The PDK used here is ASAP7 with modified .lib files: the timing, capacitance and power values were changed, while the .lef, .gds and wire RC files are unchanged. All results below are for the modified .lib, and differ from what the original PDK gives.

## config.mk

```make
export PLATFORM = asap7
export DESIGN_NAME = ava_vram_arbiter
export DESIGN_NICKNAME = d
export VERILOG_FILES = /design/src/rtl/ava_vram_arbiter.sv
export SDC_FILE = /design/constraint.sdc
export NUM_CORES = 1
export LEC_CHECK = 0
export BUFFER_PORTS_ARGS = -buffer_cell BUFx2_ASAP7_75t_R
export CORE_MARGIN = 1
export CORE_UTILIZATION = 36
export CORNER = TC
export DETAILED_ROUTE_END_ITERATION = 10
export GPL_TIMING_DRIVEN = 0
export PLACE_DENSITY = 0.88
export SLEW_MARGIN = 20
export SYNTH_ARGS = -nofsm -noshare
export SYNTH_HDL_FRONTEND = slang
export SYNTH_SLANG_ARGS = --single-unit
export TC_NLDM_LIB_FILES = /design/modified/asap7sc7p5t_AO_RVT_TT_nldm_211120.lib /design/modified/asap7sc7p5t_INVBUF_RVT_TT_nldm_220122.lib /design/modified/asap7sc7p5t_OA_RVT_TT_nldm_211120.lib /design/modified/asap7sc7p5t_SIMPLE_RVT_TT_nldm_211120.lib /design/modified/asap7sc7p5t_SEQ_RVT_TT_nldm_220123.lib
```

## constraint.sdc

```tcl
# times in ps, capacitances in fF
create_clock -name clk -period 460 [get_ports clk]
set_clock_uncertainty 20 [all_clocks]
set_input_delay 23 -clock clk [delete_from_list [all_inputs] [get_ports clk]]
set_output_delay 23 -clock clk [all_outputs]
set_load 2 [all_outputs]
```

## src/rtl/ava_vram_arbiter.sv

```systemverilog
// Single-port VRAM arbiter for the AVA graphics unit: scan-out has priority, the CPU
// is forced through after CPU_MAX_WAIT refused cycles, and read data returns one cycle after the grant.
module ava_vram_arbiter #(
    parameter int ADDR_WIDTH   = 17,
    parameter int WORD_COUNT   = 76800,
    parameter int CPU_MAX_WAIT = 8
) (
    input  logic                  clk,
    input  logic                  reset_n,

    input  logic                  vid_req_i,
    input  logic [ADDR_WIDTH-1:0] vid_addr_i,
    output logic                  vid_gnt_o,
    output logic                  vid_rvalid_o,
    output logic [31:0]           vid_rdata_o,

    input  logic                  cpu_req_i,
    input  logic                  cpu_we_i,
    input  logic [3:0]            cpu_be_i,
    input  logic [ADDR_WIDTH-1:0] cpu_addr_i,
    input  logic [31:0]           cpu_wdata_i,
    output logic                  cpu_gnt_o,
    output logic                  cpu_rvalid_o,
    output logic [31:0]           cpu_rdata_o,
    output logic                  cpu_err_o,

    output logic                  mem_en_o,
    output logic [3:0]            mem_we_o,
    output logic [ADDR_WIDTH-1:0] mem_addr_o,
    output logic [31:0]           mem_wdata_o,
    input  logic [31:0]           mem_rdata_i
);

    localparam int WAIT_WIDTH = (CPU_MAX_WAIT > 0) ? $clog2(CPU_MAX_WAIT + 1) : 1;
    localparam logic [WAIT_WIDTH-1:0] WAIT_MAX   = WAIT_WIDTH'(CPU_MAX_WAIT);
    localparam logic [ADDR_WIDTH:0]   WORD_LIMIT = (ADDR_WIDTH + 1)'(WORD_COUNT);

    typedef enum logic {
        VIDEO_FIRST,
        FAVOUR_CPU
    } arb_mode_e;

    arb_mode_e             arb_mode;
    logic [WAIT_WIDTH-1:0] wait_cnt_q, wait_cnt_d;
    logic                  tag_valid_q, tag_valid_d;
    logic                  tag_cpu_q, tag_cpu_d;
    logic                  tag_err_q, tag_err_d;
    logic                  tag_write_q, tag_write_d;
    logic                  cpu_in_range;
    logic                  cpu_win;
    logic                  vid_win;

    // The wait counter itself is the arbitration state: at its limit the CPU wins.
    always_comb begin
        arb_mode = (wait_cnt_q == WAIT_MAX) ? FAVOUR_CPU : VIDEO_FIRST;
    end

    // Grants are gated while reset is held so every output reads 0 during reset.
    always_comb begin
        cpu_in_range = ({1'b0, cpu_addr_i} < WORD_LIMIT);
        cpu_win      = 1'b0;
        vid_win      = 1'b0;
        if (reset_n) begin
            if (cpu_req_i && (!vid_req_i || arb_mode == FAVOUR_CPU)) begin
                cpu_win = 1'b1;
            end else if (vid_req_i) begin
                vid_win = 1'b1;
            end
        end

        vid_gnt_o   = vid_win;
        cpu_gnt_o   = cpu_win;
        mem_en_o    = 1'b0;
        mem_we_o    = 4'b0000;
        mem_addr_o  = '0;
        mem_wdata_o = '0;
        if (vid_win) begin
            mem_en_o   = 1'b1;
            mem_addr_o = vid_addr_i;
        end else if (cpu_win && cpu_in_range) begin
            mem_en_o    = 1'b1;
            mem_addr_o  = cpu_addr_i;
            mem_wdata_o = cpu_wdata_i;
            mem_we_o    = cpu_we_i ? cpu_be_i : 4'b0000;
        end
    end

    always_comb begin
        wait_cnt_d = wait_cnt_q;
        if (cpu_win) begin
            wait_cnt_d = '0;
        end else if (cpu_req_i && (wait_cnt_q != WAIT_MAX)) begin
            wait_cnt_d = wait_cnt_q + WAIT_WIDTH'(1);
        end

        tag_valid_d = vid_win | cpu_win;
        tag_cpu_d   = cpu_win;
        tag_err_d   = cpu_win & ~cpu_in_range;
        tag_write_d = cpu_win & cpu_we_i;
    end

    always_ff @(posedge clk or negedge reset_n) begin
        if (!reset_n) begin
            wait_cnt_q  <= '0;
            tag_valid_q <= 1'b0;
            tag_cpu_q   <= 1'b0;
            tag_err_q   <= 1'b0;
            tag_write_q <= 1'b0;
        end else begin
            wait_cnt_q  <= wait_cnt_d;
            tag_valid_q <= tag_valid_d;
            tag_cpu_q   <= tag_cpu_d;
            tag_err_q   <= tag_err_d;
            tag_write_q <= tag_write_d;
        end
    end

    // Errors and writes carry no data, and the non-owner always sees zero.
    always_comb begin
        vid_rvalid_o = tag_valid_q & ~tag_cpu_q;
        cpu_rvalid_o = tag_valid_q & tag_cpu_q;
        cpu_err_o    = cpu_rvalid_o & tag_err_q;
        vid_rdata_o  = vid_rvalid_o ? mem_rdata_i : 32'h0;
        cpu_rdata_o  = (cpu_rvalid_o && !tag_err_q && !tag_write_q) ? mem_rdata_i : 32'h0;
    end

endmodule
```

## asap7_excerpts/config.mk

```make
# From asap7/config.mk (excerpt)
# The design's config.mk overrides what is set with ?=.
export DONT_USE_CELLS          = *x1p*_ASAP7* *xp*_ASAP7*
export DONT_USE_CELLS          += SDF* ICG*
export PLACE_DENSITY ?= 0.60
export MIN_ROUTING_LAYER       ?= M2
export MIN_CLK_ROUTING_LAYER   ?= M4
export MAX_ROUTING_LAYER       ?= M7
```

## asap7_excerpts/tech.lef

```lef
# From asap7/lef/asap7_tech_1x_201209.lef (excerpt)
LAYER M1
  TYPE ROUTING ;
  DIRECTION VERTICAL ;
  PITCH 0.036 ;
  WIDTH 0.018 ;
END M1
LAYER M2
  TYPE ROUTING ;
  DIRECTION HORIZONTAL ;
  WIDTH 0.018 ;
  PITCH 0.045 0.036 ;
END M2
LAYER M3
  TYPE ROUTING ;
  DIRECTION VERTICAL ;
  PITCH 0.036 ;
  WIDTH 0.018 ;
END M3
LAYER M4
  TYPE ROUTING ;
  DIRECTION HORIZONTAL ;
  PITCH 0.048 ;
  WIDTH 0.024 ;
END M4
LAYER M5
  TYPE ROUTING ;
  DIRECTION VERTICAL ;
  PITCH 0.048 ;
  WIDTH 0.024 ;
END M5
LAYER M6
  TYPE ROUTING ;
  DIRECTION HORIZONTAL ;
  PITCH 0.064 ;
  WIDTH 0.032 ;
END M6
LAYER M7
  TYPE ROUTING ;
  DIRECTION VERTICAL ;
  PITCH 0.064 ;
  WIDTH 0.032 ;
  TYPE ROUTING ;
  DIRECTION VERTICAL ;
END M7
# From asap7/lef/asap7sc7p5t_28_R_1x_220121a.lef (excerpt)
SITE asap7sc7p5t
  CLASS CORE ;
  SIZE 0.054 BY 0.270 ;
END asap7sc7p5t
```

## asap7_excerpts/setRC.tcl

```tcl
# From asap7/setRC.tcl (excerpt)
# kohm/um and fF/um, for estimates until the routed wires are extracted.
set_layer_rc -layer M2 -resistance 4.62311E-02 -capacitance 1.84542E-01
set_layer_rc -layer M3 -resistance 3.63251E-02 -capacitance 1.53955E-01
set_layer_rc -layer M4 -resistance 2.03083E-02 -capacitance 1.89434E-01
set_layer_rc -layer M5 -resistance 1.93005E-02 -capacitance 1.71593E-01
set_layer_rc -layer M6 -resistance 1.18619E-02 -capacitance 1.76146E-01
set_layer_rc -layer M7 -resistance 1.25311E-02 -capacitance 1.47030E-01
set_wire_rc -signal -resistance 3.23151E-02 -capacitance 1.73323E-01
set_wire_rc -clock -resistance 5.13971E-02 -capacitance 1.44549E-01
```

## asap7_excerpts/modified/cells.lib

```liberty
/* modified .lib (not the original values) */
/* An excerpt, not the whole library; the values are the modified ones that the flow read. Cells:
   for some kinds of gate, the type with the most total area after synthesis of the first run. It
   also covers part of the worst setup path after synthesis of the first run. Delay tables are given
   for some arcs of that path, cut to the rows and columns near its slews and loads. Where several
   tables fit an arc's edges, the slowest sets its delay; tables that set no delay on this path are
   left out. Further tables are examples, with their first few index points only. Units and nominal
   conditions, the same in each file, are given once. Everything else is left out. */
/* /design/modified/asap7sc7p5t_AO_RVT_TT_nldm_211120.lib (modified) */
library (asap7sc7p5t_AO_RVT_TT_nldm_211120) {
  delay_model : table_lookup;
  capacitive_load_unit (1,ff);
  leakage_power_unit : "1pW";
  time_unit : "1ps";
  voltage_unit : "1V";
  input_threshold_pct_fall : 50;
  input_threshold_pct_rise : 50;
  nom_voltage : 0.7;
  output_threshold_pct_fall : 50;
  output_threshold_pct_rise : 50;
  slew_lower_threshold_pct_fall : 10;
  slew_lower_threshold_pct_rise : 10;
  slew_upper_threshold_pct_fall : 90;
  slew_upper_threshold_pct_rise : 90;
  lu_table_template (delay_template_7x7_x1) {
    variable_1 : input_net_transition;
    variable_2 : total_output_net_capacitance;
  }
  power_lut_template (power_template_7x7_x1) {
    variable_1 : input_transition_time;
    variable_2 : total_output_net_capacitance;
  }
  cell (AO31x2_ASAP7_75t_R) {
    area : 0.23328;
    pin (Y) {
      direction : output;
      function : "(A1 * A2 * A3) + (B)";
      timing () {
        related_pin : "A3";
        timing_sense : positive_unate;
        timing_type : combinational;
        cell_fall (delay_template_7x7_x1) {
          index_1 ("5, 10");
          index_2 ("1.44, 2.88");
          values ( \
            "28.9536, 33.3668", \
            "30.993, 35.4034" \
          );
        }
      }
    }
    pin (A1) {
      direction : input;
      capacitance : 0.753141;
    }
    pin (A2) {
      direction : input;
      capacitance : 0.701039;
    }
    pin (A3) {
      direction : input;
      capacitance : 0.694042;
    }
    pin (B) {
      direction : input;
      capacitance : 0.620007;
    }
  }
  cell (AO32x1_ASAP7_75t_R) {
    area : 0.11664;
    leakage_power () {
      value : 67.8004;
    }
    pin (Y) {
      direction : output;
      function : "(A1 * A2 * A3) + (B1 * B2)";
      timing () {
        related_pin : "A2";
        timing_sense : positive_unate;
        timing_type : combinational;
        when : "(A1 * A3 * B1 * !B2)";
        cell_fall (delay_template_7x7_x1) {
          index_1 ("5, 10");
          index_2 ("0.72, 1.44");
          values ( \
            "39.9114, 44.7866", \
            "41.849, 46.7218" \
          );
        }
      }
      internal_power () {
        related_pin : "B2";
        when : "(!A1 * !A2 * !A3 * B1)";
        rise_power (power_template_7x7_x1) {
          index_1 ("5, 10, 20");
          index_2 ("0.72, 1.44, 2.88");
          values ( \
            "0.179783, 0.186303, 0.193021", \
            "0.175366, 0.181811, 0.188699", \
            "0.168588, 0.173402, 0.178493" \
          );
        }
      }
    }
    pin (A1) {
      direction : input;
      capacitance : 0.341631;
    }
    pin (A2) {
      direction : input;
      capacitance : 0.283473;
    }
    pin (A3) {
      direction : input;
      capacitance : 0.316422;
    }
    pin (B1) {
      direction : input;
      capacitance : 0.301275;
    }
    pin (B2) {
      direction : input;
      capacitance : 0.27277;
    }
  }
}
/* /design/modified/asap7sc7p5t_INVBUF_RVT_TT_nldm_220122.lib (modified) */
library (asap7sc7p5t_INVBUF_RVT_TT_nldm_211120) {
  lu_table_template (delay_template_7x7_x1) {
    variable_1 : input_net_transition;
    variable_2 : total_output_net_capacitance;
  }
  cell (BUFx12f_ASAP7_75t_R) {
    area : 0.26244;
    pin (Y) {
      direction : output;
      function : "A";
      timing () {
        related_pin : "A";
        timing_sense : positive_unate;
        timing_type : combinational;
        cell_fall (delay_template_7x7_x1) {
          index_1 ("10, 20, 40");
          index_2 ("5.76, 11.52");
          values ( \
            "17.2153, 19.4639", \
            "20.5414, 22.7817", \
            "26.2094, 28.5237" \
          );
        }
      }
    }
    pin (A) {
      direction : input;
      capacitance : 1.75716;
    }
  }
  cell (BUFx2_ASAP7_75t_R) {
    area : 0.0729;
    leakage_power () {
      value : 100.955;
    }
    pin (Y) {
      direction : output;
      function : "A";
    }
    pin (A) {
      direction : input;
      capacitance : 0.400709;
    }
  }
  cell (INVx1_ASAP7_75t_R) {
    area : 0.04374;
    leakage_power () {
      value : 49.624;
    }
    pin (Y) {
      direction : output;
      function : "!A";
    }
    pin (A) {
      direction : input;
      capacitance : 0.607529;
    }
  }
  cell (INVx3_ASAP7_75t_R) {
    area : 0.0729;
    pin (Y) {
      direction : output;
      function : "!A";
      timing () {
        related_pin : "A";
        timing_sense : negative_unate;
        timing_type : combinational;
        cell_fall (delay_template_7x7_x1) {
          index_1 ("20, 40, 80");
          index_2 ("1.44, 2.88, 5.76");
          values ( \
            "7.4636, 9.77914, 13.3236", \
            "9.70242, 12.9247, 17.7912", \
            "12.529, 17.0211, 23.7905" \
          );
        }
      }
    }
    pin (A) {
      direction : input;
      capacitance : 1.73152;
    }
  }
}
/* /design/modified/asap7sc7p5t_OA_RVT_TT_nldm_211120.lib (modified) */
library (asap7sc7p5t_OA_RVT_TT_nldm_211120) {
  lu_table_template (delay_template_7x7_x1) {
    variable_1 : input_net_transition;
    variable_2 : total_output_net_capacitance;
  }
  cell (OAI22x1_ASAP7_75t_R) {
    area : 0.1458;
    leakage_power () {
      value : 95.0098;
    }
    pin (Y) {
      direction : output;
      function : "(!A1 * !A2) + (!B1 * !B2)";
      timing () {
        related_pin : "A1";
        timing_sense : negative_unate;
        timing_type : combinational;
        cell_rise (delay_template_7x7_x1) {
          index_1 ("5, 10");
          index_2 ("0.72, 1.44, 2.88");
          values ( \
            "15.1764, 19.521, 28.0039", \
            "17.0073, 21.3648, 29.917" \
          );
        }
      }
    }
    pin (A1) {
      direction : input;
      capacitance : 0.770594;
    }
    pin (A2) {
      direction : input;
      capacitance : 0.869904;
    }
    pin (B1) {
      direction : input;
      capacitance : 0.704699;
    }
    pin (B2) {
      direction : input;
      capacitance : 0.807689;
    }
  }
}
/* /design/modified/asap7sc7p5t_SIMPLE_RVT_TT_nldm_211120.lib (modified) */
library (asap7sc7p5t_SIMPLE_RVT_TT_nldm_211120) {
  lu_table_template (delay_template_7x7_x1) {
    variable_1 : input_net_transition;
    variable_2 : total_output_net_capacitance;
  }
  power_lut_template (power_template_7x7_x1) {
    variable_1 : input_transition_time;
    variable_2 : total_output_net_capacitance;
  }
  cell (AND2x2_ASAP7_75t_R) {
    area : 0.08748;
    leakage_power () {
      value : 148.288;
    }
    pin (Y) {
      direction : output;
      function : "(A * B)";
      internal_power () {
        related_pin : "B";
        rise_power (power_template_7x7_x1) {
          index_1 ("5, 10");
          index_2 ("1.44, 2.88");
          values ( \
            "0.283657, 0.296499", \
            "0.278178, 0.290879" \
          );
        }
      }
    }
    pin (A) {
      direction : input;
      capacitance : 0.410827;
    }
    pin (B) {
      direction : input;
      capacitance : 0.447374;
    }
  }
  cell (AND2x4_ASAP7_75t_R) {
    area : 0.1458;
    pin (Y) {
      direction : output;
      function : "(A * B)";
      timing () {
        related_pin : "A";
        timing_sense : positive_unate;
        timing_type : combinational;
        cell_fall (delay_template_7x7_x1) {
          index_1 ("20, 40, 80, 160");
          index_2 ("2.88, 5.76");
          values ( \
            "29.6993, 33.4259", \
            "37.7347, 41.4586", \
            "49.1531, 53.2736", \
            "65.5692, 70.0536" \
          );
        }
      }
    }
    pin (A) {
      direction : input;
      capacitance : 0.869397;
    }
    pin (B) {
      direction : input;
      capacitance : 0.838454;
    }
  }
  cell (NAND2x1_ASAP7_75t_R) {
    area : 0.08748;
    leakage_power () {
      value : 83.9367;
    }
    pin (Y) {
      direction : output;
      function : "(!A) + (!B)";
    }
    pin (A) {
      direction : input;
      capacitance : 0.782245;
    }
    pin (B) {
      direction : input;
      capacitance : 0.782361;
    }
  }
  cell (NAND2x2_ASAP7_75t_R) {
    area : 0.1458;
    pin (Y) {
      direction : output;
      function : "(!A) + (!B)";
      timing () {
        related_pin : "B";
        timing_sense : negative_unate;
        timing_type : combinational;
        cell_rise (delay_template_7x7_x1) {
          index_1 ("10, 20");
          index_2 ("2.88, 5.76");
          values ( \
            "18.4171, 26.5269", \
            "23.3486, 31.4659" \
          );
        }
      }
    }
    pin (A) {
      direction : input;
      capacitance : 1.51842;
    }
    pin (B) {
      direction : input;
      capacitance : 1.61122;
    }
  }
  cell (NOR2x1_ASAP7_75t_R) {
    area : 0.08748;
    leakage_power () {
      value : 42.6727;
    }
    pin (Y) {
      direction : output;
      function : "(!A * !B)";
      timing () {
        related_pin : "A";
        timing_sense : negative_unate;
        timing_type : combinational;
        cell_rise (delay_template_7x7_x1) {
          index_1 ("5, 10, 20");
          index_2 ("0.72, 1.44");
          values ( \
            "7.59685, 9.89336", \
            "8.8276, 11.1422", \
            "10.7817, 13.3573" \
          );
        }
      }
    }
    pin (A) {
      direction : input;
      capacitance : 0.911238;
    }
    pin (B) {
      direction : input;
      capacitance : 0.925634;
    }
  }
  cell (OR2x2_ASAP7_75t_R) {
    area : 0.08748;
    leakage_power () {
      value : 151.688;
    }
    pin (Y) {
      direction : output;
      function : "(A) + (B)";
      timing () {
        related_pin : "A";
        timing_sense : positive_unate;
        timing_type : combinational;
        cell_rise (delay_template_7x7_x1) {
          index_1 ("5, 10, 20");
          index_2 ("1.44, 2.88");
          values ( \
            "24.2971, 28.7275", \
            "26.6139, 31.0652", \
            "31.0359, 35.4298" \
          );
        }
      }
    }
    pin (A) {
      direction : input;
      capacitance : 0.380038;
    }
    pin (B) {
      direction : input;
      capacitance : 0.390573;
    }
  }
  cell (TIEHIx1_ASAP7_75t_R) {
    area : 0.04374;
    leakage_power () {
      value : 0.824223;
    }
    pin (H) {
      direction : output;
      function : "1";
    }
  }
  cell (XNOR2x2_ASAP7_75t_R) {
    area : 0.16038;
    leakage_power () {
      value : 179.768;
    }
    pin (Y) {
      direction : output;
      function : "(A * B) + (!A * !B)";
      timing () {
        related_pin : "A";
        timing_sense : positive_unate;
        timing_type : combinational;
        when : "B";
        cell_rise (delay_template_7x7_x1) {
          index_1 ("5, 10");
          index_2 ("1.44, 2.88");
          values ( \
            "19.8862, 23.2423", \
            "20.9348, 24.2904" \
          );
        }
      }
    }
    pin (A) {
      direction : input;
      capacitance : 0.894843;
    }
    pin (B) {
      direction : input;
      capacitance : 0.86512;
    }
  }
}
/* /design/modified/asap7sc7p5t_SEQ_RVT_TT_nldm_220123.lib (modified) */
library (asap7sc7p5t_SEQ_RVT_TT_nldm_220123) {
  lu_table_template (delay_template_7x7) {
    variable_1 : input_net_transition;
    variable_2 : total_output_net_capacitance;
  }
  power_lut_template (passive_power_template_7x1) {
    variable_1 : input_transition_time;
  }
  cell (DFFASRHQNx1_ASAP7_75t_R) {
    area : 0.37908;
    leakage_power () {
      value : 302.983;
    }
    pin (QN) {
      direction : output;
      function : "IQN";
      timing () {
        related_pin : "CLK";
        timing_sense : non_unate;
        timing_type : rising_edge;
        cell_fall (delay_template_7x7) {
          index_1 ("5, 10");
          index_2 ("1.44, 2.88");
          values ( \
            "81.9675, 94.7747", \
            "84.3996, 97.213" \
          );
        }
      }
    }
    pin (CLK) {
      direction : input;
      capacitance : 0.393464;
      internal_power () {
        when : "(!D * !RESETN * !SETN * !QN)";
        rise_power (passive_power_template_7x1) {
          index_1 ("5, 10, 20");
          values ( \
            "0.493976, 0.4886, 0.479572" \
          );
        }
      }
    }
    pin (D) {
      direction : input;
      capacitance : 0.477427;
    }
    pin (RESETN) {
      direction : input;
      capacitance : 0.628821;
    }
    pin (SETN) {
      direction : input;
      capacitance : 0.917532;
    }
    ff (IQN,IQNN) {
      clear : "!SETN";
      clocked_on : "CLK";
      next_state : "!D";
      preset : "!RESETN";
    }
  }
}
```

# results with the modified .lib
Yosys cells after proc, flatten, opt, wreduce, memory -nomap -nowiden
Cells that the tools add are included.

Flip-flop bits (word level): 8. Bits of input ports: 107. Output and inout port bits: 123. Logic and storage cells: 46.

Equal/unequal tests: 2. Reduce and logical (&&, ||, !) cells: 10. Bitwise logic cells: 8. Add/sub/neg operators: 1. Order comparisons: 1. Multiplexer cells: 19.

Operators with widths (count): two-way mux 32 bit (4); two-way mux 17 bit (2); two-way mux 4 bit (5); < comparator 17 bit, second input constant (1); two-way mux 1 bit (8); bitwise AND 1 bit (5); logical AND 1 bit (5); adder 4 x 1 -> 4 bit, second input constant (1); == test 4 bit, second input constant (1); inequality test 4 bit, second input constant (1); logical NOT 1 bit (3); inverter 1 bit (2); nonzero test 2 bit (1); logical OR 1 bit (1); OR 1 bit (1).

Depth between registers and ports, before layout
Gate-level depths: netlist of the first run.

Word-level depth: 9. Depth in mapped cells: 8. Mapped depth without buffers: 5.

Worst setup path after synthesis of the first run
No wires, ideal clock.

Path type: reg-to-output. From: register wait_cnt_q[2]. To: output mem_addr_o[6]. Required time: 417.0 ps. Cell stages (with the launch flop): 8. Arrival: 274.2 ps. Slack: 142.8 ps. Buffers on the path: 2. Cells stage by stage: DFFASRHQNx1 > AND2x4 > AO31x2 > NAND2x2 > INVx3 > BUFx12f > AO32x1 > BUFx3.

Cells in the longest elaborated chain, start to end: 9. Elaborated cells on any way between the ends: 11. Those cells by class: eq/ne: 1; mux: 7; reduce/logical: 3.

Ends and longest elaborated chain: start: declaration (RTL line 44) `logic [WAIT_WIDTH-1:0] wait_cnt_q, wait_cnt_d;`; start signal: assignment (RTL line 110) `wait_cnt_q <= wait_cnt_d;`; == test 4 bit (RTL line 55) `arb_mode = (wait_cnt_q == WAIT_MAX) ? FAVOUR_CPU : VIDEO_FIRST;`; two-way mux 1 bit (RTL line 55); logical OR 1 bit (RTL line 64) `if (cpu_req_i && (!vid_req_i || arb_mode == FAVOUR_CPU)) begin`; logical AND 1 bit (RTL line 64); two-way mux 1 bit (RTL line 64); two-way mux 1 bit (RTL line 63) `if (reset_n) begin`; net cpu_gnt_o (RTL line 22) `output logic cpu_gnt_o,`; logical AND 1 bit (RTL line 80) `end else if (cpu_win && cpu_in_range) begin`; two-way mux 17 bit (RTL line 80); two-way mux 17 bit (RTL line 77) `if (vid_win) begin`; end: declaration (RTL line 29) `output logic [ADDR_WIDTH-1:0] mem_addr_o,`.

The timed path passes the listed nets, and every way through them passes these cells.

Worst setup path in the final report of the first run
From: register wait_cnt_q[2]. To: output mem_addr_o[9].

Cells in the longest elaborated chain, start to end: 9. Elaborated cells on any way between the ends: 11. Those cells by class: eq/ne: 1; mux: 7; reduce/logical: 3.

Ends and longest elaborated chain (RTL line): == test 4 bit (*) (55); two-way mux 1 bit (*) (55); logical OR 1 bit (*) (64); logical AND 1 bit (*) (64); two-way mux 1 bit (64); two-way mux 1 bit (63); logical AND 1 bit (80); two-way mux 17 bit (80); two-way mux 17 bit (*) (77).

Mark *: on every way between the ends. The rest lies on a longest branch, timed or not.

The excerpt's cells in the synthesized netlist of the first run
Cells by type: AND2x2 (count 68, total area 5.949 um2); DFFASRHQNx1 (count 8, total area 3.033 um2); AO32x1 (count 17, total area 1.983 um2); BUFx2 (count 27, total area 1.968 um2); INVx1 (count 8, total area 0.350 um2); NAND2x1 (count 4, total area 0.350 um2); BUFx12f (count 1, total area 0.262 um2); AO31x2 (count 1, total area 0.233 um2); NOR2x1 (count 2, total area 0.175 um2); OR2x2 (count 2, total area 0.175 um2); XNOR2x2 (count 1, total area 0.160 um2); AND2x4 (count 1, total area 0.146 um2); NAND2x2 (count 1, total area 0.146 um2); OAI22x1 (count 1, total area 0.146 um2); INVx3 (count 1, total area 0.073 um2); TIEHIx1 (count 1, total area 0.044 um2); other types (11) (count 64, total area 5.934 um2); total (count 208, total area 21.126 um2).

Worst setup path after synthesis of the first run, arc by arc
No wires, ideal clock.

Path type: reg-to-output. Clock arrival at the launching flip-flop: 0.0 ps.

Arc by arc: DFFASRHQNx1 (arc CLK->QN, edges rise->fall, slew at the input 0.0 ps, fanout 3, load capacitance 2.02 fF, arc delay 84.7 ps, arrival at the output 84.7 ps); AND2x4 (arc A->Y, edges fall->fall, slew at the input 45.0 ps, fanout 2, load capacitance 1.15 fF, arc delay 36.9 ps, arrival at the output 121.6 ps); AO31x2 (arc A3->Y, edges fall->fall, slew at the input 9.8 ps, fanout 3, load capacitance 2.53 fF, arc delay 34.2 ps, arrival at the output 155.8 ps); NAND2x2 (arc B->Y, edges fall->rise, slew at the input 19.4 ps, fanout 5, load capacitance 3.87 fF, arc delay 25.9 ps, arrival at the output 181.7 ps); INVx3 (arc A->Y, edges rise->fall, slew at the input 34.2 ps, fanout 10, load capacitance 4.35 fF, arc delay 14.3 ps, arrival at the output 196.0 ps); BUFx12f (arc A->Y, edges fall->fall, slew at the input 15.8 ps, fanout 11, load capacitance 5.11 fF, arc delay 18.9 ps, arrival at the output 214.9 ps); AO32x1 (arc A2->Y, edges fall->fall, slew at the input 7.8 ps, fanout 1, load capacitance 0.47 fF, arc delay 39.3 ps, arrival at the output 254.2 ps); BUFx3 (arc A->Y, edges fall->fall, slew at the input 15.0 ps, fanout 1, load capacitance 2.00 fF, arc delay 20.0 ps, arrival at the output 274.2 ps).

Arrival: 274.2 ps. Required time: 417.0 ps. Slack: 142.8 ps.

# results with the modified .lib
==> results of run 1 <==
## logic make-up (layout without fill, tap and decap cells)
kind of cell | Yosys count | in the layout
flip-flops | 8 | 8
XOR/XNOR | 1 | 1
AND/OR/NAND/NOR | 124 | 124
other | 1 | 8
buffers and inverters | 50 | 288
AO/OA/AOI/OAI | 24 | 24
## cell usage in the layout (no fill, tap or decap), types with 4 or more instances in the layout
cell and instances:
TIEHIx1_ASAP7_75t_R 8, INVx1_ASAP7_75t_R 8, AND3x1_ASAP7_75t_R 41, BUFx3_ASAP7_75t_R 12
DFFASRHQNx1_ASAP7_75t_R 8, NAND2x1_ASAP7_75t_R 4, AO32x1_ASAP7_75t_R 17, AND2x2_ASAP7_75t_R 68
BUFx2_ASAP7_75t_R 265
## area by class of cell
class,count,share of cell area [%]
inverter,9,1.046
buffer,41,8.478
timing repair buffer,235,42.39
clock buffer,3,0.5411
sequential,8,7.504
multi-input combinational,149,35.14
tap,56,4.040
tie,8,0.8658
## state kept, by name, indices dropped and copies added (netlist names)
name         cells
tag_write_q      1
tag_cpu_q        1
tag_valid_q      1
wait_cnt_q       4
tag_err_q        1
## worst max-delay path: stages, from the launching register on
cell and delay [ps]:
DFFASRHQNx1_ASAP7_75t_R 95, AND2x4_ASAP7_75t_R 39, AO31x2_ASAP7_75t_R 35, NAND2x2_ASAP7_75t_R 28, INVx3_ASAP7_75t_R 17, BUFx12f_ASAP7_75t_R 20
AO32x1_ASAP7_75t_R 40, BUFx3_ASAP7_75t_R 18, BUFx2_ASAP7_75t_R 20
## routing by layer
layer | vias to the layer above | GRT usage (%) | routed length [um]
M1 | 1166 | - | -
M2 | 1327 | 20.19 | 250
M3 | 319 | 21.05 | 365
M4 | 112 | 8.390 | 205
M5 | 2 | 6.859 | 88
M6 | 0 | 0 | 0
M7 | - | 0 | 0
## power groups by stage
stage	combinational (uW)	clock, uW	sequential [uW]
after CTS	120	15.5	47.9
after detailed placement	118	0	48.4
after floorplan	72.7	0	47.7
final	119	15.5	47.7
after global placement	117	0	48.3
after global routing	123	16.0	48.2
## stage by stage
stage	instance area (um^2)	util, %	total power, uW	instances	setup slack (ps)
floorplan	21.43	-	120.5	215	142.8
global placement	39.69	68.95	164.9	499	112.5
detailed placement	39.69	68.95	166.6	499	107.5
CTS	40.42	70.21	183.1	509	67.14
global route	40.42	70.21	187.7	509	58.88
finish	40.42	70.21	182.7	509	69.35
## final timing paths
kind	to	slack [ps]
setup / recovery	mem_addr_o[9]	69
hold / removal	tag_write_q$_DFF_PN0_	4
setup reg to reg	tag_valid_q$_DFF_PN0_	153
hold reg to reg	wait_cnt_q[0]$_DFFE_PN0P_	69
max in group asynchronous	tag_valid_q$_DFF_PN0_	382
min in group asynchronous	wait_cnt_q[0]$_DFFE_PN0P_	13
==> out/metrics.csv, run 1 <==
metric;value;unit
status;completed;
crit_path_start;wait_cnt_q[2]$_DFFE_PN0P_;
syn-mean-instance-area;0.1016;um^2
drcViolationCount;0;
synthToLayoutAreaGrowth;91.31;%
top_level_ports;230;
power_switching_share;26.48;%
rsz0062_at_grt;no;
number_of_gates_given_a_new_drive_strength_after_cts;0;
insertion_delay;35;ps
yosys_register_bits;8;
yosysMostFrequentCell;AND2x2_ASAP7_75t_R;
sequential_cell_fraction_of_total_power;26.1;%
finalHoldViolations;0;
postSynth.asyncResetShare;100.0;%
yosys_warnings;1;
postRouteWirelength;909;um
global_route.usage.total;11.40;%
multiInputGateArea;14.20;um^2
diodes;0;
holdCritStartpoint;cpu_we_i;
core.rowCount;28;
setup.worst_path.class;flip-flop to output port;
reg2reg_from;wait_cnt_q[2]$_DFFE_PN0P_;
cts_made_buffers;3;
pwr-share-clk;8.5;%
switching_power;48.36;uW
ys_seq_area_share;14.35;%
synth_top_cells_by_count;AND2x2_ASAP7_75t_R (68), AND3x1_ASAP7_75t_R (41), BUFx2_ASAP7_75t_R (27), AO32x1_ASAP7_75t_R (17), BUFx3_ASAP7_75t_R (12);
power.leakage;0.03574;uW
setup.worst_path.end_class;output port;
drtPass1Iterations;4;
drv_slew;0;
ctsLongestPathBuffers;2;
setup_viol_count_final;0;
worst_setup_path_start_kind;flip-flop;
p_int;134.3;uW
dr_total_vias;2926;
cts_sinks;8;
cp_data_required_time;417;ps
grt_pass1_wl;1349;um
seqCellArea;3.033;um^2
synthCells;208;
initial_utilization;36.70;%
ant_nets;0;
yosys.area.top_type_share;28.16;%
timing.final.crit_period;390.6;ps
path_max_fanout;11;
achievable-frequency;2560;MHz
detailedRoute.firstIterationViolations;48;
synth_flop_cell;DFFASRHQNx1_ASAP7_75t_R;
worst_hold_path_type;primary input to flip-flop;
vdd.ir_drop.worst;1432;uV
filler_cell_count;340;
slew_headroom;78.81;%
yosys-top-cells-area;AND2x2_ASAP7_75t_R (28%), AND3x1_ASAP7_75t_R (17%), DFFASRHQNx1_ASAP7_75t_R (14%), AO32x1_ASAP7_75t_R (9.4%), BUFx2_ASAP7_75t_R (9.3%);
ctsHtreeMaxLevel;1;
synth-compound-area-share;14.08;%
setup-tns-final;0;ps
drv.max_cap_violation_count;0;
synth-xor-area-share;0.7591;%
cts_tree;done;
hpwlAfterDp;826.4;um
max_slew.worst_pin.slew;67.82;ps
netlist.top_cell.by_area;AND2x2_ASAP7_75t_R;
holdBufCountCts;7;
post-cts-setup-buffers;0;
number_of_global_route_vias_before_repair;2880;
synth_comb_area_leader;simple AND/OR/NAND/NOR gates;
clock_edge_transition_at_the_registers_on_the_reported_setup_and_hold_paths;12;ps
clockRootBuffer;BUFx2_ASAP7_75t_R;
power.density_cell_area;4520;nW/um^2
hold_path_depth;3;
final_worst_path_cycle_share;84.92;%
gp_congestion;0.5959;
simple_gate_share_of_the_synthesized_area;52.38;%
whs;4.232;ps
mappedNetlistArea;21.13;um^2
grt_max_degree;12;
fp.dieH;9.660;um
synth_fa_ha_area_share;0;%
dieArea;93.32;um^2
power.share.combinational;65.4;%
core;57.56;um^2
globalRouteOverflowTotal;0;
post_route_cells_drive_above_1_share;78.15;%
routed_via_density;5.749;
number_of_cells_on_the_worst_reg_to_reg_path;7;
chipWidth;9.660;um
wire_per_inst;1.786;um
placement.io_buffers;228;
crit_arrival;348;ps
yosys.cell_types.count;27;
final_net_count;562;
No activity file was read; power rests on OpenSTA's default activity.
==> run 2: changes to the inputs <==
--- a/config.mk
+++ b/config.mk
@@ -5,13 +5,14 @@
 export SDC_FILE = /design/constraint.sdc
 export NUM_CORES = 1
 export LEC_CHECK = 0
+export ABC_AREA = 1
 export BUFFER_PORTS_ARGS = -buffer_cell BUFx2_ASAP7_75t_R
 export CORE_MARGIN = 1
-export CORE_UTILIZATION = 36
+export CORE_UTILIZATION = 34
 export CORNER = TC
 export DETAILED_ROUTE_END_ITERATION = 10
 export GPL_TIMING_DRIVEN = 0
-export PLACE_DENSITY = 0.88
+export PLACE_DENSITY = 0.79
 export SLEW_MARGIN = 20
 export SYNTH_ARGS = -nofsm -noshare
 export SYNTH_HDL_FRONTEND = slang
==> constraint.sdc (replaced) <==
# times in ps, capacitances in fF
create_clock -name clk -period 335 [get_ports clk]
set_clock_uncertainty 20 [all_clocks]
set_input_delay 16.75 -clock clk [delete_from_list [all_inputs] [get_ports clk]]
set_output_delay 16.75 -clock clk [all_outputs]
set_load 2 [all_outputs]
# results with the modified .lib
==> out/metrics.csv, run 2 <==
metric;value;unit
status;finished with violations;
violations;setup timing;
post_route_cells_drive_above_1_share;71.91;%
filler_cell_count;457;
yosys_warnings;1;
max_flop_register;wait_cnt_q;
clock_edge_transition_at_the_registers_on_the_reported_setup_and_hold_paths;14;ps
timing.final.crit_period;337.9;ps
placement.io_buffers;229;
yosys.cell_types.count;17;
setup.worst_path.class;flip-flop to output port;
insertion_delay;34;ps
dieArea;122.3;um^2
chipWidth;11.06;um
postSynth.asyncResetShare;100.0;%
top_level_ports;230;
drcViolationCount;0;
power.density_cell_area;5594;nW/um^2
yosysMostFrequentCell;AND2x2_ASAP7_75t_R;
slew_headroom;74.90;%
worst_setup_path_start_kind;flip-flop;
synthCells;288;
grt_max_degree;11;
worst_hold_path_type;primary input to flip-flop;
initial_utilization;34.75;%
cts_sinks;8;
number_of_global_route_vias_before_repair;3227;
ys_seq_area_share;10.86;%
cts_tree;done;
largest_register_ffs;4;
finalHoldViolations;0;
vdd.ir_drop.worst;1836;uV
globalRouteOverflowTotal;0;
wire_per_inst;1.630;um
routed_via_density;5.173;
setup.worst_path.end_class;output port;
syn-mean-instance-area;0.09695;um^2
ctsHtreeMaxLevel;1;
ant_nets;0;
achievable-frequency;2959;MHz
numPlacedInstances;590;
cp_data_required_time;298;ps
global_route.usage.total;9.497;%
yosys_register_bits;8;
post-route-worst-setup-slack;-2.915;ps
synth_top_cells_by_count;AND2x2_ASAP7_75t_R (107), NOR2x1_ASAP7_75t_R (57), INVx1_ASAP7_75t_R (54), NOR3x1_ASAP7_75t_R (22), NOR2x2_ASAP7_75t_R (14);
synthToLayoutAreaGrowth;89.97;%
drv.max_cap_violation_count;0;
mappedNetlistArea;27.92;um^2
final_worst_path_cycle_share;100.9;%
netlist.top_cell.by_area;AND2x2_ASAP7_75t_R;
ctsLongestPathBuffers;2;
leading_cell_types_in_the_layout_fill_and_taps_excluded;BUFx2_ASAP7_75t_R (214), AND2x2_ASAP7_75t_R (97), NOR2x1_ASAP7_75t_R (58), INVx1_ASAP7_75t_R (52), BUFx6f_ASAP7_75t_R (34);
yosys.area.top_type_share;33.52;%
hpwlAfterDp;847.2;um
detailedRoute.firstIterationViolations;30;
power.leakage;0.04761;uW
gp_congestion;0.5732;
layoutNonFillerInstCount;625;
clockRootBuffer;BUFx2_ASAP7_75t_R;
fp.dieH;11.06;um
total_power;296.7;uW
path_max_fanout;6;
crit_arrival;301;ps
drtPass1Iterations;3;
whs;3.399;ps
grt_pass1_wl;1537;um
setup_viol_count_final;25;
core;80.35;um^2
cts_made_buffers;3;
drv_slew;0;
final_core_util;66.01;%
final_net_count;668;
most_common_cell_after_layout_fill_and_taps_aside;BUFx2_ASAP7_75t_R;
core.rowCount;33;
max_slew.worst_pin.slew;80.32;ps
yosys-top-cells-area;AND2x2_ASAP7_75t_R (34%), NOR2x1_ASAP7_75t_R (18%), NOR3x1_ASAP7_75t_R (13%), DFFASRHQNx1_ASAP7_75t_R (11%), INVx1_ASAP7_75t_R (8.5%);
diodes;0;
rsz0062_at_grt;yes;
dr_total_vias;3233;
postRouteWirelength;1019;um
synth_flop_cell;DFFASRHQNx1_ASAP7_75t_R;
[run 2: final timing paths]
check,startpoint,to,slack (ps),cells after the start
min in group asynchronous,reset_n,wait_cnt_q[1]$_DFFE_PN0P_,7,5
worst max-delay path,wait_cnt_q[2]$_DFFE_PN0P_,mem_wdata_o[0],-3,10
worst min register to register,wait_cnt_q[3]$_DFFE_PN0P_,wait_cnt_q[3]$_DFFE_PN0P_,77,3
worst min-delay path,cpu_we_i,tag_write_q$_DFF_PN0_,3,3
max in group asynchronous,reset_n,tag_err_q$_DFF_PN0_,265,5
worst max register to register,wait_cnt_q[2]$_DFFE_PN0P_,tag_valid_q$_DFF_PN0_,46,10
[run 2: stage by stage]
stage | instance area, um^2 | TNS [ps] | worst slack [ps]
after global placement | 46.85 | -538.4 | -23.17
after CTS | 50.88 | -57.20 | -3.925
after floorplan | 28.23 | 0 | 13.48
after global routing | 53.04 | -671.6 | -16.98
after detailed placement | 46.85 | -651.3 | -24.76
final | 53.04 | -38.65 | -2.915
[run 2: critical path, cell delays in order, from the launching register on]
cell and delay, ps:
DFFASRHQNx1_ASAP7_75t_R 87, INVx1_ASAP7_75t_R 19, NOR2x1_ASAP7_75t_R 12, AOI21x1_ASAP7_75t_R 20, BUFx6f_ASAP7_75t_R 21, NOR3x2_ASAP7_75t_R 10
INVx3_ASAP7_75t_R 13, NOR2x2_ASAP7_75t_R 16, BUFx3_ASAP7_75t_R 24, AND2x2_ASAP7_75t_R 23, BUFx2_ASAP7_75t_R 20
[run 2: kinds of logic after synthesis]
kind of cell    share of synthesized area, %
flops                                  10.86
other cells                           0.1567
buf+inv                                13.37
simple gates                           73.94
compound gates                         1.671
[run 2: final cells by class]
cell class / count / area, um^2 / share of cell area, %
Multi-Input combinational cell: 211 / 21.78 / 41.07
Timing Repair Buffer: 260 / 21.62 / 40.76
Sequential cell: 8 / 3.033 / 5.717
Inverter: 55 / 2.479 / 4.673
Tap cell: 66 / 1.925 / 3.628
Buffer: 14 / 1.633 / 3.079
Tie cell: 8 / 0.3499 / 0.6597
Clock buffer: 3 / 0.2187 / 0.4123
[run 2: timing repair]
item / CTS / global route
cloned: 3 / 2
endpoints found under the setup margin: 55 / 54
setup buffers: 15 / 5
endpoints found under the hold margin: 10 / 0
pin swaps: 1 / 2
gates resized for setup: 59 / 38
hold buffers: 7 / 0
[run 2: routing by layer]
| metal | track usage [%] | routed length (um) | vias up |
|---|---|---|---|
| M7 | 0 | 0 | - |
| M6 | 0 | 0 | 0 |
| M5 | 4.369 | 83 | 0 |
| M4 | 6.012 | 167 | 101 |
| M3 | 18.15 | 427 | 284 |
| M2 | 18.25 | 340 | 1492 |
| M1 | - | - | 1356 |
[run 2: report_power, final]
part,internal [uW],switching [uW],leakage (uW)
Clock,13.1,7.97,0.000151
Sequential,57.3,3.97,0.00133
Combinational,135,79.5,0.0461
